--- config.mk ---
export PLATFORM = asap7
export DESIGN_NAME = dac_playback_ctrl
export DESIGN_NICKNAME = d
export VERILOG_FILES = /design/src/rtl/dac_playback_ctrl.sv
export SDC_FILE = /design/constraint.sdc
export NUM_CORES = 1
export LEC_CHECK = 0
export BUFFER_PORTS_ARGS = -buffer_cell BUFx2_ASAP7_75t_R
export CAP_MARGIN = 0
export CORE_MARGIN = 2.5
export CORE_UTILIZATION = 44
export CORNER = WC
export DETAILED_ROUTE_END_ITERATION = 8
export PLACE_DENSITY = 0.65
export SLEW_MARGIN = 30
export SYNTH_ARGS = -nofsm -noshare
export SYNTH_HDL_FRONTEND = slang
export SYNTH_SLANG_ARGS = --single-unit
--- constraint.sdc ---
# times in ps, capacitances in fF
create_clock -name clk -period 1840 [get_ports clk]
set_clock_uncertainty 20 [all_clocks]
set_input_delay 460 -clock clk [delete_from_list [all_inputs] [get_ports clk]]
set_output_delay 460 -clock clk [all_outputs]
set_load 10 [all_outputs]
--- src/rtl/dac_playback_ctrl.sv ---
// dac_playback_ctrl: sequences waveform-memory reads into an AXI-Stream master (base/len/repeat).
// Latency: 3 cycles from accepted start to first tvalid; one word per cycle sustained.
// Backpressure: 2-entry prefetch buffer; reads stall once 2 words are buffered or in flight.

// dac_fifo: small generic synchronous FIFO (DEPTH must be a power of two).
// Latency: pushed word is visible at pop_dat the cycle after push.
// Backpressure: none internally; caller guarantees no overflow or underflow.
module dac_fifo #(
  parameter int W     = 8,
  parameter int DEPTH = 2
) (
  input  logic                       clk,
  input  logic                       rst_n,
  input  logic                       push,
  input  logic [W-1:0]               push_dat,
  input  logic                       pop,
  output logic [W-1:0]               pop_dat,
  output logic [$clog2(DEPTH+1)-1:0] count
);
  localparam int AW = (DEPTH > 1) ? $clog2(DEPTH) : 1;
  localparam int CW = $clog2(DEPTH+1);

  logic [W-1:0]  mem [DEPTH];
  logic [AW-1:0] wr_ptr;
  logic [AW-1:0] rd_ptr;

  // Storage and pointers; entries are cleared on reset so the head reads as zero when empty.
  always_ff @(posedge clk or negedge rst_n) begin
    if (!rst_n) begin
      for (int i = 0; i < DEPTH; i++) mem[i] <= '0;
      wr_ptr <= '0;
      rd_ptr <= '0;
      count  <= '0;
    end else begin
      if (push) begin
        mem[wr_ptr] <= push_dat;
        wr_ptr      <= wr_ptr + AW'(1);
      end
      if (pop) rd_ptr <= rd_ptr + AW'(1);
      count <= count + CW'(push) - CW'(pop);
    end
  end

  assign pop_dat = mem[rd_ptr];
endmodule

module dac_playback_ctrl #(
  parameter int BITS   = 256,
  parameter int ADDR_W = 10
) (
  input  logic              clk,
  input  logic              rst_n,
  input  logic              start,
  input  logic              stop,
  input  logic [ADDR_W-1:0] cfg_base,
  input  logic [ADDR_W-1:0] cfg_len,
  input  logic [7:0]        cfg_repeat,
  output logic              mem_rd_en,
  output logic [ADDR_W-1:0] mem_addr,
  input  logic [BITS-1:0]   mem_rd_data,
  output logic [BITS-1:0]   m_axis_tdata,
  output logic              m_axis_tvalid,
  input  logic              m_axis_tready,
  output logic              m_axis_tlast,
  output logic              busy,
  output logic              done
);
  typedef enum logic [1:0] {IDLE, RUN, DRAIN} state_t;

  state_t            state;
  state_t            state_nxt;
  logic [ADDR_W-1:0] base_q;
  logic [ADDR_W-1:0] len_q;
  logic [ADDR_W-1:0] ptr;
  logic [ADDR_W-1:0] word_cnt;
  logic [7:0]        rep_q;
  logic [7:0]        pass_cnt;
  logic              stop_pending;
  logic              rd_vld_q;
  logic              rd_last_q;
  logic              done_q;
  logic [1:0]        occ;
  logic [BITS:0]     head;
  logic              accept;
  logic              pop;
  logic              issue;
  logic              rd_last;
  logic              final_rd;
  logic              drain_exit;

  assign accept  = (state == IDLE) && start && (cfg_len != '0);
  assign pop     = m_axis_tvalid && m_axis_tready;
  // Issue while buffered + in-flight words, net of this cycle's pop, stay below 2.
  assign issue   = (state == RUN) &&
                   (({1'b0, occ} + {2'b00, rd_vld_q}) < (3'd2 + {2'b00, pop}));
  assign rd_last = (word_cnt == len_q - ADDR_W'(1));
  // A stop arriving on the last word's read cycle still ends playback with this pass.
  assign final_rd = rd_last &&
                    (stop_pending || stop || ((rep_q != 8'd0) && (pass_cnt == rep_q - 8'd1)));
  // The final word is alone in the buffer with nothing in flight when it handshakes.
  assign drain_exit = (state == DRAIN) && pop && m_axis_tlast &&
                      (occ == 2'd1) && !rd_vld_q;

  // State register.
  always_ff @(posedge clk or negedge rst_n) begin
    if (!rst_n) state <= IDLE;
    else        state <= state_nxt;
  end

  // Next-state logic.
  always_comb begin
    state_nxt = state;
    case (state)
      IDLE:    if (accept) state_nxt = RUN;
      RUN:     if (issue && final_rd) state_nxt = DRAIN;
      DRAIN:   if (drain_exit) state_nxt = IDLE;
      default: state_nxt = IDLE;
    endcase
  end

  // Configuration latch, read pointer and word/pass counters.
  always_ff @(posedge clk or negedge rst_n) begin
    if (!rst_n) begin
      base_q       <= '0;
      len_q        <= '0;
      rep_q        <= '0;
      ptr          <= '0;
      word_cnt     <= '0;
      pass_cnt     <= '0;
      stop_pending <= 1'b0;
    end else if (accept) begin
      base_q       <= cfg_base;
      len_q        <= cfg_len;
      rep_q        <= cfg_repeat;
      ptr          <= cfg_base;
      word_cnt     <= '0;
      pass_cnt     <= '0;
      stop_pending <= 1'b0;
    end else if (state == RUN) begin
      if (stop) stop_pending <= 1'b1;
      if (issue) begin
        if (rd_last) begin
          ptr      <= base_q;
          word_cnt <= '0;
          pass_cnt <= pass_cnt + 8'd1;
        end else begin
          ptr      <= ptr + ADDR_W'(1);
          word_cnt <= word_cnt + ADDR_W'(1);
        end
      end
    end
  end

  // Read-in-flight tracking (the last flag rides alongside the memory latency) and done pulse.
  always_ff @(posedge clk or negedge rst_n) begin
    if (!rst_n) begin
      rd_vld_q  <= 1'b0;
      rd_last_q <= 1'b0;
      done_q    <= 1'b0;
    end else begin
      rd_vld_q  <= issue;
      rd_last_q <= issue && rd_last;
      done_q    <= drain_exit;
    end
  end

  dac_fifo #(.W(BITS + 1), .DEPTH(2)) u_buf (
    .clk      (clk),
    .rst_n    (rst_n),
    .push     (rd_vld_q),
    .push_dat ({rd_last_q, mem_rd_data}),
    .pop      (pop),
    .pop_dat  (head),
    .count    (occ)
  );

  assign mem_rd_en     = issue;
  assign mem_addr      = ptr;
  assign m_axis_tvalid = (occ != 2'd0);
  assign m_axis_tdata  = head[BITS-1:0];
  assign m_axis_tlast  = head[BITS] && m_axis_tvalid;
  assign busy          = (state != IDLE);
  assign done          = done_q;
endmodule
==> results.sh, run 1 <==
export IMPL_grt_max_degree=89
export IMPL_hold_viol=0
export IMPL_ys_warn_count=1
export IMPL_synth_most_common_cell="DFFASRHQNx1"
export IMPL_ctsLongestPathBuffers=3
export IMPL_die_h_um=35.7
export IMPL_critPathKind="in -> out"
export IMPL_async_flop_share_pct=100
export IMPL_place_gp_congestion=0.567
export IMPL_synthesis_area_um2=416
export IMPL_cts_hold_buf=0
export IMPL_critPathMaxStageDelay_ps=78
export IMPL_grt_pass1_wl_mm=15.3
export IMPL_coreArea_um2=936
export IMPL_timing_final_crit_share_pct=68.2
export IMPL_grt_pass1_vias=25700
export IMPL_start_util_pct=44.4
export IMPL_critical_path_required_ps=1360
export IMPL_crit_buf_inv=3
export IMPL_period_needed_ps=1255
export IMPL_rsz0062_at_grt="no"
export IMPL_cts_htree_levels=2
export IMPL_port_buffers=559
export IMPL_yosysUniqueCellTypes=38
export IMPL_routed_wl_mm=10.5
export IMPL_root_buffer="BUFx8"
export IMPL_cts_setup_buffers=0
export IMPL_drc_errors=0
export IMPL_ant_nets=0
export IMPL_die_w_um=35.7
export IMPL_grt_overflow_total=0
export IMPL_synth_area_top_cells="DFFASRHQNx1 53%, AO21x1 12%, OA21x2 6.6%"
export IMPL_crit_family="buffers and inverters"
export IMPL_yosysTopAreaCell="DFFASRHQNx1"
export IMPL_fmax_mhz=797
export IMPL_dp_hpwl_mm=7.74
export IMPL_setup_worst_path_start_class="input port"
export IMPL_nNetsFinal=4239
export IMPL_n_antenna_cell=0
export IMPL_ys_seq_area_share_pct=52.9
export IMPL_cts_sinks=580
export IMPL_crit_path_max_fanout=12
export IMPL_num_io_pins=560
export IMPL_synth_main_ff_cell="DFFASRHQNx1"
export IMPL_area_growth_pct=21.2
export IMPL_crit_arrival_ps=775
export IMPL_design_die_area_mm2=0.00128
export IMPL_syn_inst=2893
export IMPL_post_drt_via_cell_ratio=6.80
export IMPL_tns_ps=0
export IMPL_dr_first_iter_drc_count=683
export IMPL_irDropWorstVdd_uv=1580
export IMPL_power_density_mw_per_mm2=4220
export IMPL_wl_per_cell_um=2.47
export IMPL_crit_top_cell="BUFx2"
export IMPL_rows=113
export IMPL_cts_made_buffers=35
export IMPL_outcome="completed"
export IMPL_yosys_area_top_type_share_pct=52.9
export IMPL_post_cts_resize_count=0
export IMPL_holdWs_ps=63.9
export IMPL_power_total_uw=2130
export IMPL_drt_pass1_iter_count=4
export IMPL_syn_avg_cell_area_um2=0.144
export IMPL_drive_above_1_share_pct=32.5
export IMPL_cts_tree="done"
export IMPL_crit_path_cell_trace="BUFx2 > OR2x2 > AO22x1 > NAND2x1 > INVx1 > BUFx2"
export IMPL_drv_slew=0
export IMPL_min_path_type="reg -> reg"
export IMPL_synth_common_cells="580 x DFFASRHQNx1, 553 x AO21x1, 295 x INVx1, 295 x NOR2x1, 275 x AND2x2"
export IMPL_slowest_stage="NAND2x1"
export IMPL_num_vias=28900
export IMPL_ys_ff_latch=580
export IMPL_endpoint_kind="output pin"
export IMPL_grt_use_total_pct=9.51
export IMPL_setup_viol=0
export IMPL_p_leak_uw=4.65
export IMPL_worst_pin_slew_ps=215
export IMPL_clk_pin_slew_ps=21
export IMPL_clk_latency_ps=131
export IMPL_relSlewSlack_pct=32.9
export IMPL_cap_viol_max_count=0
report_power, final:
group          switching, uW  leakage (uW)  internal [uW]
Sequential              88.7          1.35            499
Combinational            823          3.00            489
Clock                    102         0.298            121
through the flow:
stage	area, um2	utilization (%)	setup slack [ps]	cells
floorplan	441	-	672	3472
global placement	480	51.3	589	4160
detailed placement	481	51.4	586	4167
CTS	496	53.0	585	4228
global route	504	53.8	569	4257
finish	504	53.8	585	4257
layout make-up:
class,instances,area (um2)
inverters,295,12.9
clock inverters,6,0.773
tie cells,580,25.4
multi-input cells,1825,168
fillers,5195,432
well taps,283,8.25
clock buffers,55,13.7
repair buffers,633,54.6
flip-flops and latches,580,220
routing by layer:
metal / global-route usage (%) / routed length, um
M2: 19.9 / 3590
M3: 18.1 / 4740
M4: 4.79 / 1350
M5: 4.29 / 821
M6: 0 / 0
M7: 0 / 0
path summary, 6_finish.rpt:
kind	from	endpoint	slack (ps)	cells after the start
worst max register to register	rd_vld_q	u_buf.mem[332]	1061	8
worst min-delay path	stop_pending	stop_pending	64	1
worst max-delay path	m_axis_tready	mem_rd_en	585	6
worst min register to register	stop_pending	stop_pending	64	1
max in group asynchronous	rst_n	u_buf.mem[308]	1058	5
min in group asynchronous	rst_n	u_buf.mem[419]	323	1
kinds of logic (layout without fill, tap and decap cells):
kind of cell,Yosys count,count (layout),share of synthesized area (%)
DFF,580,580,52.9
and+or+nand+nor,932,932,19.8
AOI/OAI and AO/OA,866,866,19.6
buffers and inverters,487,989,6.57
xor gates and xnor gates,27,27,1.05
other,1,580,0.0105
sequential cells by signal (all words and copies together), names as in the netlist, 2 cells and up:
name	cells
u_buf.mem	514
base_q	10
len_q	10
mem_addr	10
word_cnt	10
pass_cnt	8
rep_q	8
state	2
u_buf.count	2
cell usage in the layout (no fill, tap or decap), types with 2 or more instances in the layout:
cell	Yosys	layout
DFFASRHQNx1	580	580
TIEHIx1	1	580
BUFx2	188	570
AO21x1	553	553
INVx1	295	295
NOR2x1	295	295
AND2x2	275	275
NAND2x1	274	274
OA21x2	269	269
BUFx16f	0	49
OR3x1	26	26
AND3x1	22	22
XNOR2x2	18	18
BUFx8	0	14
BUFx5	0	14
BUFx3	0	12
OAI21x1	11	11
BUFx12f	1	11
AND4x1	10	10
OR4x1	10	10
BUFx6f	3	10
OR2x2	7	7
OA211x2	7	7
AOI21x1	7	7
XOR2x2	7	7
BUFx10	0	6
OR5x1	4	4
OA33x2	4	4
AO22x1	3	3
AND3x2	3	3
AOI211x1	2	2
XNOR2x1	2	2
NAND3x1	2	2
OA22x2	2	2
OAI22x1	2	2
AND5x1	2	2
AO221x1	2	2
INVx3	0	2
Note: power is estimated with default switching activity, not from simulation.
==> inputs of run 2 (changes only) <==
Settings changed: ABC_AREA from default to 1, PLACE_DENSITY 0.65 to 0.68.
Clock period 1840 ps to 1010 ps, I/O delays scaled along.
==> run 2 against run 1 <==
  * Worst hold slack improved by 4.0 ps
  * Critical path depth fell by 1
  * Register-to-register slack got worse by 740 ps
  * Flip-flop and latch count did not move
  * Synthesized cell count rose by 3.4%
  * Critical endpoint is now m_axis_tdata[11]
  * Sequential power rose by 80%
  * Area after synthesis rose by 1.5%
  * Wire length rose by 4.3%
  * Global-route usage rose by 0.27 points
  * Clock power rose by 85%
  * Non-clock buffer count rose by 19
  * Critical path type is now reg -> out
==> results.sh, run 2 <==
export IMPL_port_buffers=559
export IMPL_synth_common_cells="802 x AO21x1, 580 x DFFASRHQNx1, 577 x NOR2x1"
export IMPL_start_util_pct=44.7
export IMPL_p_leak_uw=4.65
export IMPL_synth_most_common_cell="AO21x1"
export IMPL_nNetsFinal=4332
export IMPL_holdWs_ps=67.9
export IMPL_dr_first_iter_drc_count=879
export IMPL_min_path_type="reg -> reg"
export IMPL_outcome="completed"
export IMPL_largest_reg_flops=514
export IMPL_drc_errors=0
export IMPL_power_density_mw_per_mm2=7400
export IMPL_cts_htree_levels=2
export IMPL_cts_hold_buf=0
export IMPL_final_util_pct=54.1
export IMPL_ys_seq_area_share_pct=52.1
export IMPL_irDropWorstVdd_uv=3060
export IMPL_crit_arrival_ps=627
export IMPL_tns_ps=0
export IMPL_fmax_mhz=1110
export IMPL_synth_main_ff_cell="DFFASRHQNx1"
export IMPL_syn_inst=2992
export IMPL_cts_tree="done"
export IMPL_n_antenna_cell=0
export IMPL_timing_final_crit_share_pct=89.0
export IMPL_critPathKind="reg -> out"
export IMPL_hold_viol=0
export IMPL_final_common_cell="AO21x1"
export IMPL_design_die_area_mm2=0.00129
export IMPL_routedLengthm2_mm=3.77
export IMPL_setup_worst_path_start_class="flip-flop"
export IMPL_routed_wl_m3_mm=4.83
export IMPL_period_needed_ps=899
export IMPL_yosys_area_top_type_share_pct=52.1
export IMPL_die_w_um=36.0
export IMPL_clk_pin_slew_ps=22
export IMPL_syn_avg_cell_area_um2=0.141
export IMPL_ys_warn_count=1
export IMPL_coreArea_um2=942
export IMPL_synth_area_top_cells="DFFASRHQNx1 52%, AO21x1 17%, NOR2x1 12%"
export IMPL_fill_cells=5067
export IMPL_endpoint_kind="output pin"
export IMPL_grt_overflow_total=0
export IMPL_area_growth_pct=20.8
export IMPL_place_inst=4268
export IMPL_ctsLongestPathBuffers=3
export IMPL_num_vias=30600
export IMPL_clk_latency_ps=130
export IMPL_cts_setup_buffers=0
export IMPL_yosysUniqueCellTypes=33
export IMPL_dp_hpwl_mm=8.01
export IMPL_critical_path_required_ps=738
export IMPL_drt_pass1_iter_count=4
export IMPL_drive_above_1_share_pct=19.7
export IMPL_top_layer="M6"
export IMPL_instances_no_fill=4350
export IMPL_root_buffer="BUFx8"
export IMPL_power_total_uw=3770
export IMPL_rows=113
export IMPL_synthesis_area_um2=422
export IMPL_die_h_um=36.0
export IMPL_grt_use_total_pct=9.78
export IMPL_setup_viol=0
export IMPL_grt_pass1_vias=27100
export IMPL_relSlewSlack_pct=31.2
export IMPL_mostFrequentLayoutCells="802 x AO21x1, 587 x BUFx2, 580 x DFFASRHQNx1, 580 x TIEHIx1, 576 x NOR2x1"
export IMPL_grt_pass1_wl_mm=16.2
export IMPL_grt_max_degree=85
export IMPL_cap_viol_max_count=0
export IMPL_regArea_um2=220
export IMPL_drv_slew=0
export IMPL_place_gp_congestion=0.570
export IMPL_multi_input_area_um2=172
export IMPL_post_drt_via_cell_ratio=7.03
export IMPL_ant_nets=0
export IMPL_cts_made_buffers=36
export IMPL_async_flop_share_pct=100
export IMPL_worst_pin_slew_ps=220
export IMPL_crit_path_max_fanout=25
export IMPL_num_io_pins=560
export IMPL_wl_per_cell_um=2.52
export IMPL_post_cts_resize_count=0
export IMPL_ys_ff_latch=580
export IMPL_yosysTopAreaCell="DFFASRHQNx1"
export IMPL_rsz0062_at_grt="no"
export IMPL_cts_sinks=580
export IMPL_largest_register="u_buf.mem"
export IMPL_m4WireLength_mm=1.73
export IMPL_routed_wl_mm=11.0
## run 2: cell count changes in the layout (fill, tap and decap cells not counted), sizes merged, moves of 10 or more
cell,delta
AND2,-254
AND3,+238
AND4,-10
AO21,+249
AOI21,+18
BUF,+16
INV,+20
NAND2,-223
NOR2,+289
OA21,-265
OAI21,+48
OR3,-18
XNOR2,-17
XOR2,+26
## run 2: worst max-delay path, stage by stage, from the launching register on
cell and delay (ps):
DFFASRHQNx1 162, BUFx6f 74, BUFx2 99, NOR2x1 42, AO21x1 41, BUFx2 56
## run 2: kinds of logic after synthesis
family / share of synthesized area, %
DFF: 52.1
AOI/OAI and AO/OA: 19.3
buffers and inverters: 7.06
xor gates and xnor gates: 1.37
other: 0.0104
and+or+nand+nor: 20.1
## run 2: per-stage QoR
step	worst slack, ps	cell area (um2)
finish	111	510
global route	61.4	510
CTS	85.9	504
detailed placement	226	489
global placement	214	486
floorplan	302	447
## run 2: layout make-up
cell class | count | share of cell area, %
tap | 283 | 1.62
sequential | 580 | 43.1
clock buffer | 52 | 2.64
timing repair buffer | 652 | 10.9
tie | 580 | 4.98
clock inverter | 10 | 0.235
inverter | 311 | 2.70
multi-input combinational | 1882 | 33.8
## run 2: path summary, 6_finish.rpt
| path | start | endpoint | slack (ps) | cells after the start |
|---|---|---|---|---|
| worst max-delay path | u_buf.rd_ptr | m_axis_tdata[11] | 111 | 5 |
| worst min-delay path | rd_last_q | u_buf.mem[513] | 68 | 1 |
| worst max register to register | rd_vld_q | word_cnt[7] | 324 | 9 |
| worst min register to register | rd_last_q | u_buf.mem[513] | 68 | 1 |
| max in group asynchronous | rst_n | u_buf.mem[489] | 592 | 4 |
| min in group asynchronous | rst_n | u_buf.mem[394] | 130 | 1 |
## run 2: per-layer routing
layer	vias up	GRT usage, %
M7	-	0
M2	16900	21.6
M5	6	3.37
M4	371	5.72
M6	0	0
M3	2088	17.8
M1	11200	-
## run 2: where the power goes
group | total, uW | switching (uW) | internal, uW
logic | 2290 | 1490 | 797
registers | 1060 | 164 | 898
clock network | 412 | 191 | 221
==> inputs of run 3 (changes only) <==
--- a/config.mk
+++ b/config.mk
@@ -14,3 +14,3 @@
 export DETAILED_ROUTE_END_ITERATION = 8
-export PLACE_DENSITY = 0.68
+export PLACE_DENSITY = 0.65
 export SLEW_MARGIN = 30
==> constraint.sdc (replaced) <==
# times in ps, capacitances in fF
create_clock -name clk -period 1140 [get_ports clk]
set_clock_uncertainty 20 [all_clocks]
set_input_delay 285 -clock clk [delete_from_list [all_inputs] [get_ports clk]]
set_output_delay 285 -clock clk [all_outputs]
set_load 1 [all_outputs]
==> run 3 against run 2 <==
  * Worst setup slack improved by 98 ps
  * First-iteration DRC count shrank 14%
  * Cell area about the same
  * Die area did not move
  * Count of clock-buffer cells in the layout is the same
  * Cell count is 0.14% higher
  * Non-clock buffer count increased by 5
  * Critical path depth unchanged
  * Critical path type unchanged
==> results.sh, run 3 (synthesized netlist as in run 2, its figures left out) <==
export IMPL_setup_viol=0
export IMPL_area_growth_pct=20.8
export IMPL_post_cts_resize_count=0
export IMPL_p_leak_uw=4.64
export IMPL_root_buffer="BUFx8"
export IMPL_drc_errors=0
export IMPL_tns_ps=0
export IMPL_crit_arrival_ps=626
export IMPL_start_util_pct=44.7
export IMPL_hold_path_endpoint="u_buf.mem[513]"
export IMPL_wl_per_cell_um=2.50
export IMPL_clk_latency_ps=133
export IMPL_min_path_type="reg -> reg"
export IMPL_die_h_um=36.0
export IMPL_timing_rr_start="len_q[1]"
export IMPL_hold_viol=0
export IMPL_drv_slew=0
export IMPL_endpoint_kind="output pin"
export IMPL_fin_area_um2=509
export IMPL_die_w_um=36.0
export IMPL_period_needed_ps=931
export IMPL_cts_hold_buf=0
export IMPL_dp_hpwl_mm=7.96
export IMPL_design_die_area_mm2=0.00129
export IMPL_m4WireLength_mm=1.58
export IMPL_outcome="completed"
export IMPL_clk_pin_slew_ps=23
export IMPL_hold_path_depth=1
export IMPL_fmax_mhz=1070
export IMPL_regArea_um2=220
export IMPL_drive_above_1_share_pct=19.8
export IMPL_n_antenna_cell=0
export IMPL_power_density_mw_per_mm2=5480
export IMPL_worst_pin_slew_ps=219
export IMPL_cts_tree="done"
export IMPL_mostFrequentLayoutCells="802 x AO21x1, 596 x BUFx2, 580 x DFFASRHQNx1, 580 x TIEHIx1, 576 x NOR2x1"
export IMPL_drt_pass1_iter_count=4
export IMPL_grt_use_total_pct=9.71
export IMPL_place_gp_congestion=0.564
export IMPL_reg2reg_setup_slack_ps=461
export IMPL_coreArea_um2=942
export IMPL_ant_nets=0
export IMPL_routed_wl_m3_mm=4.81
export IMPL_routedLengthm2_mm=3.86
export IMPL_cts_setup_buffers=0
export IMPL_cts_htree_levels=2
export IMPL_fill_cells=5113
export IMPL_min_from="rd_last_q"
export IMPL_cap_viol_max_count=0
export IMPL_regToRegEndpoint="word_cnt[5]"
export IMPL_port_buffers=559
export IMPL_final_common_cell="AO21x1"
export IMPL_grt_max_degree=81
export IMPL_cts_made_buffers=36
export IMPL_timing_final_crit_share_pct=81.7
export IMPL_critPathKind="reg -> out"
export IMPL_nNetsFinal=4337
export IMPL_ctsLongestPathBuffers=3
export IMPL_rows=113
export IMPL_irDropWorstVdd_uv=1800
export IMPL_largest_register="u_buf.mem"
export IMPL_setup_worst_path_start_class="flip-flop"
export IMPL_grt_pass1_wl_mm=16.1
export IMPL_dr_first_iter_drc_count=756
export IMPL_cts_sinks=580
export IMPL_rr_worst_depth=11
export IMPL_critical_path_required_ps=835
export IMPL_grt_overflow_total=0
export IMPL_num_vias=30300
export IMPL_relSlewSlack_pct=31.6
export IMPL_routed_wl_mm=10.9
export IMPL_multi_input_area_um2=172
export IMPL_rsz0062_at_grt="no"
export IMPL_largest_reg_flops=514
export IMPL_grt_pass1_vias=26300
export IMPL_dpl_instance_area_um2=488
export IMPL_crit_path_max_fanout=41
export IMPL_num_io_pins=560
export IMPL_post_drt_via_cell_ratio=6.96
run 3: changes by cell type in the layout (fill, tap and decap cells not counted), sizes merged:
| cell | delta |
|---|---|
| BUF | +5 |
| INV | +1 |
run 3: how the worst max path moves through the flow:
stage / startpoint / end / slack, ps
6_report: u_buf.rd_ptr / m_axis_tdata[162] / 209
5_1_grt: u_buf.rd_ptr / m_axis_tdata[162] / 169
4_1_cts: u_buf.rd_ptr / m_axis_tdata[162] / 198
3_5_place_dp: m_axis_tready / mem_rd_en / 315
3_3_place_gp: cfg_len[0] / word_cnt[7] / 312
2_1_floorplan: m_axis_tready / mem_rd_en / 388
run 3: cell type report:
cell class	count	share of cell area, %
clock buffers	52	2.70
tie cells	580	4.98
flip-flops and latches	580	43.2
repair buffers	657	10.8
well taps	283	1.62
inverters	311	2.70
clock inverters	11	0.249
multi-input cells	1882	33.8
run 3: per-stage QoR:
step                std cells  setup slack (ps)  hold slack, ps  power [uW]  utilization, %
floorplan                3571               388            58.5        2050               -
global placement         4260               312            63.3        2380            51.6
detailed placement       4271               315            64.1        2400            51.8
CTS                      4334               198            64.0        2780            53.4
global route             4356               169            66.2        2910            54.1
finish                   4356               209            63.2        2790            54.1
run 3: power breakdown:
group | internal, uW | switching (uW) | leakage [uW]
clock | 202 | 170 | 0.313
combinational | 701 | 773 | 3.00
sequential | 796 | 145 | 1.33
total | 1700 | 1090 | 4.64
run 3: per-layer routing:
metal	share of wire [%]	global-route usage (%)
M2	35	21.8
M6	0	0
M4	14	5.17
M7	0	0
M5	6.1	3.58
M3	44	17.6
run 3: worst max-delay path, stage by stage, from the launching register on:
cell         delay, ps
DFFASRHQNx1        154
BUFx6f              73
BUFx3              111
NOR2x1              51
AO21x1              41
BUFx2               32
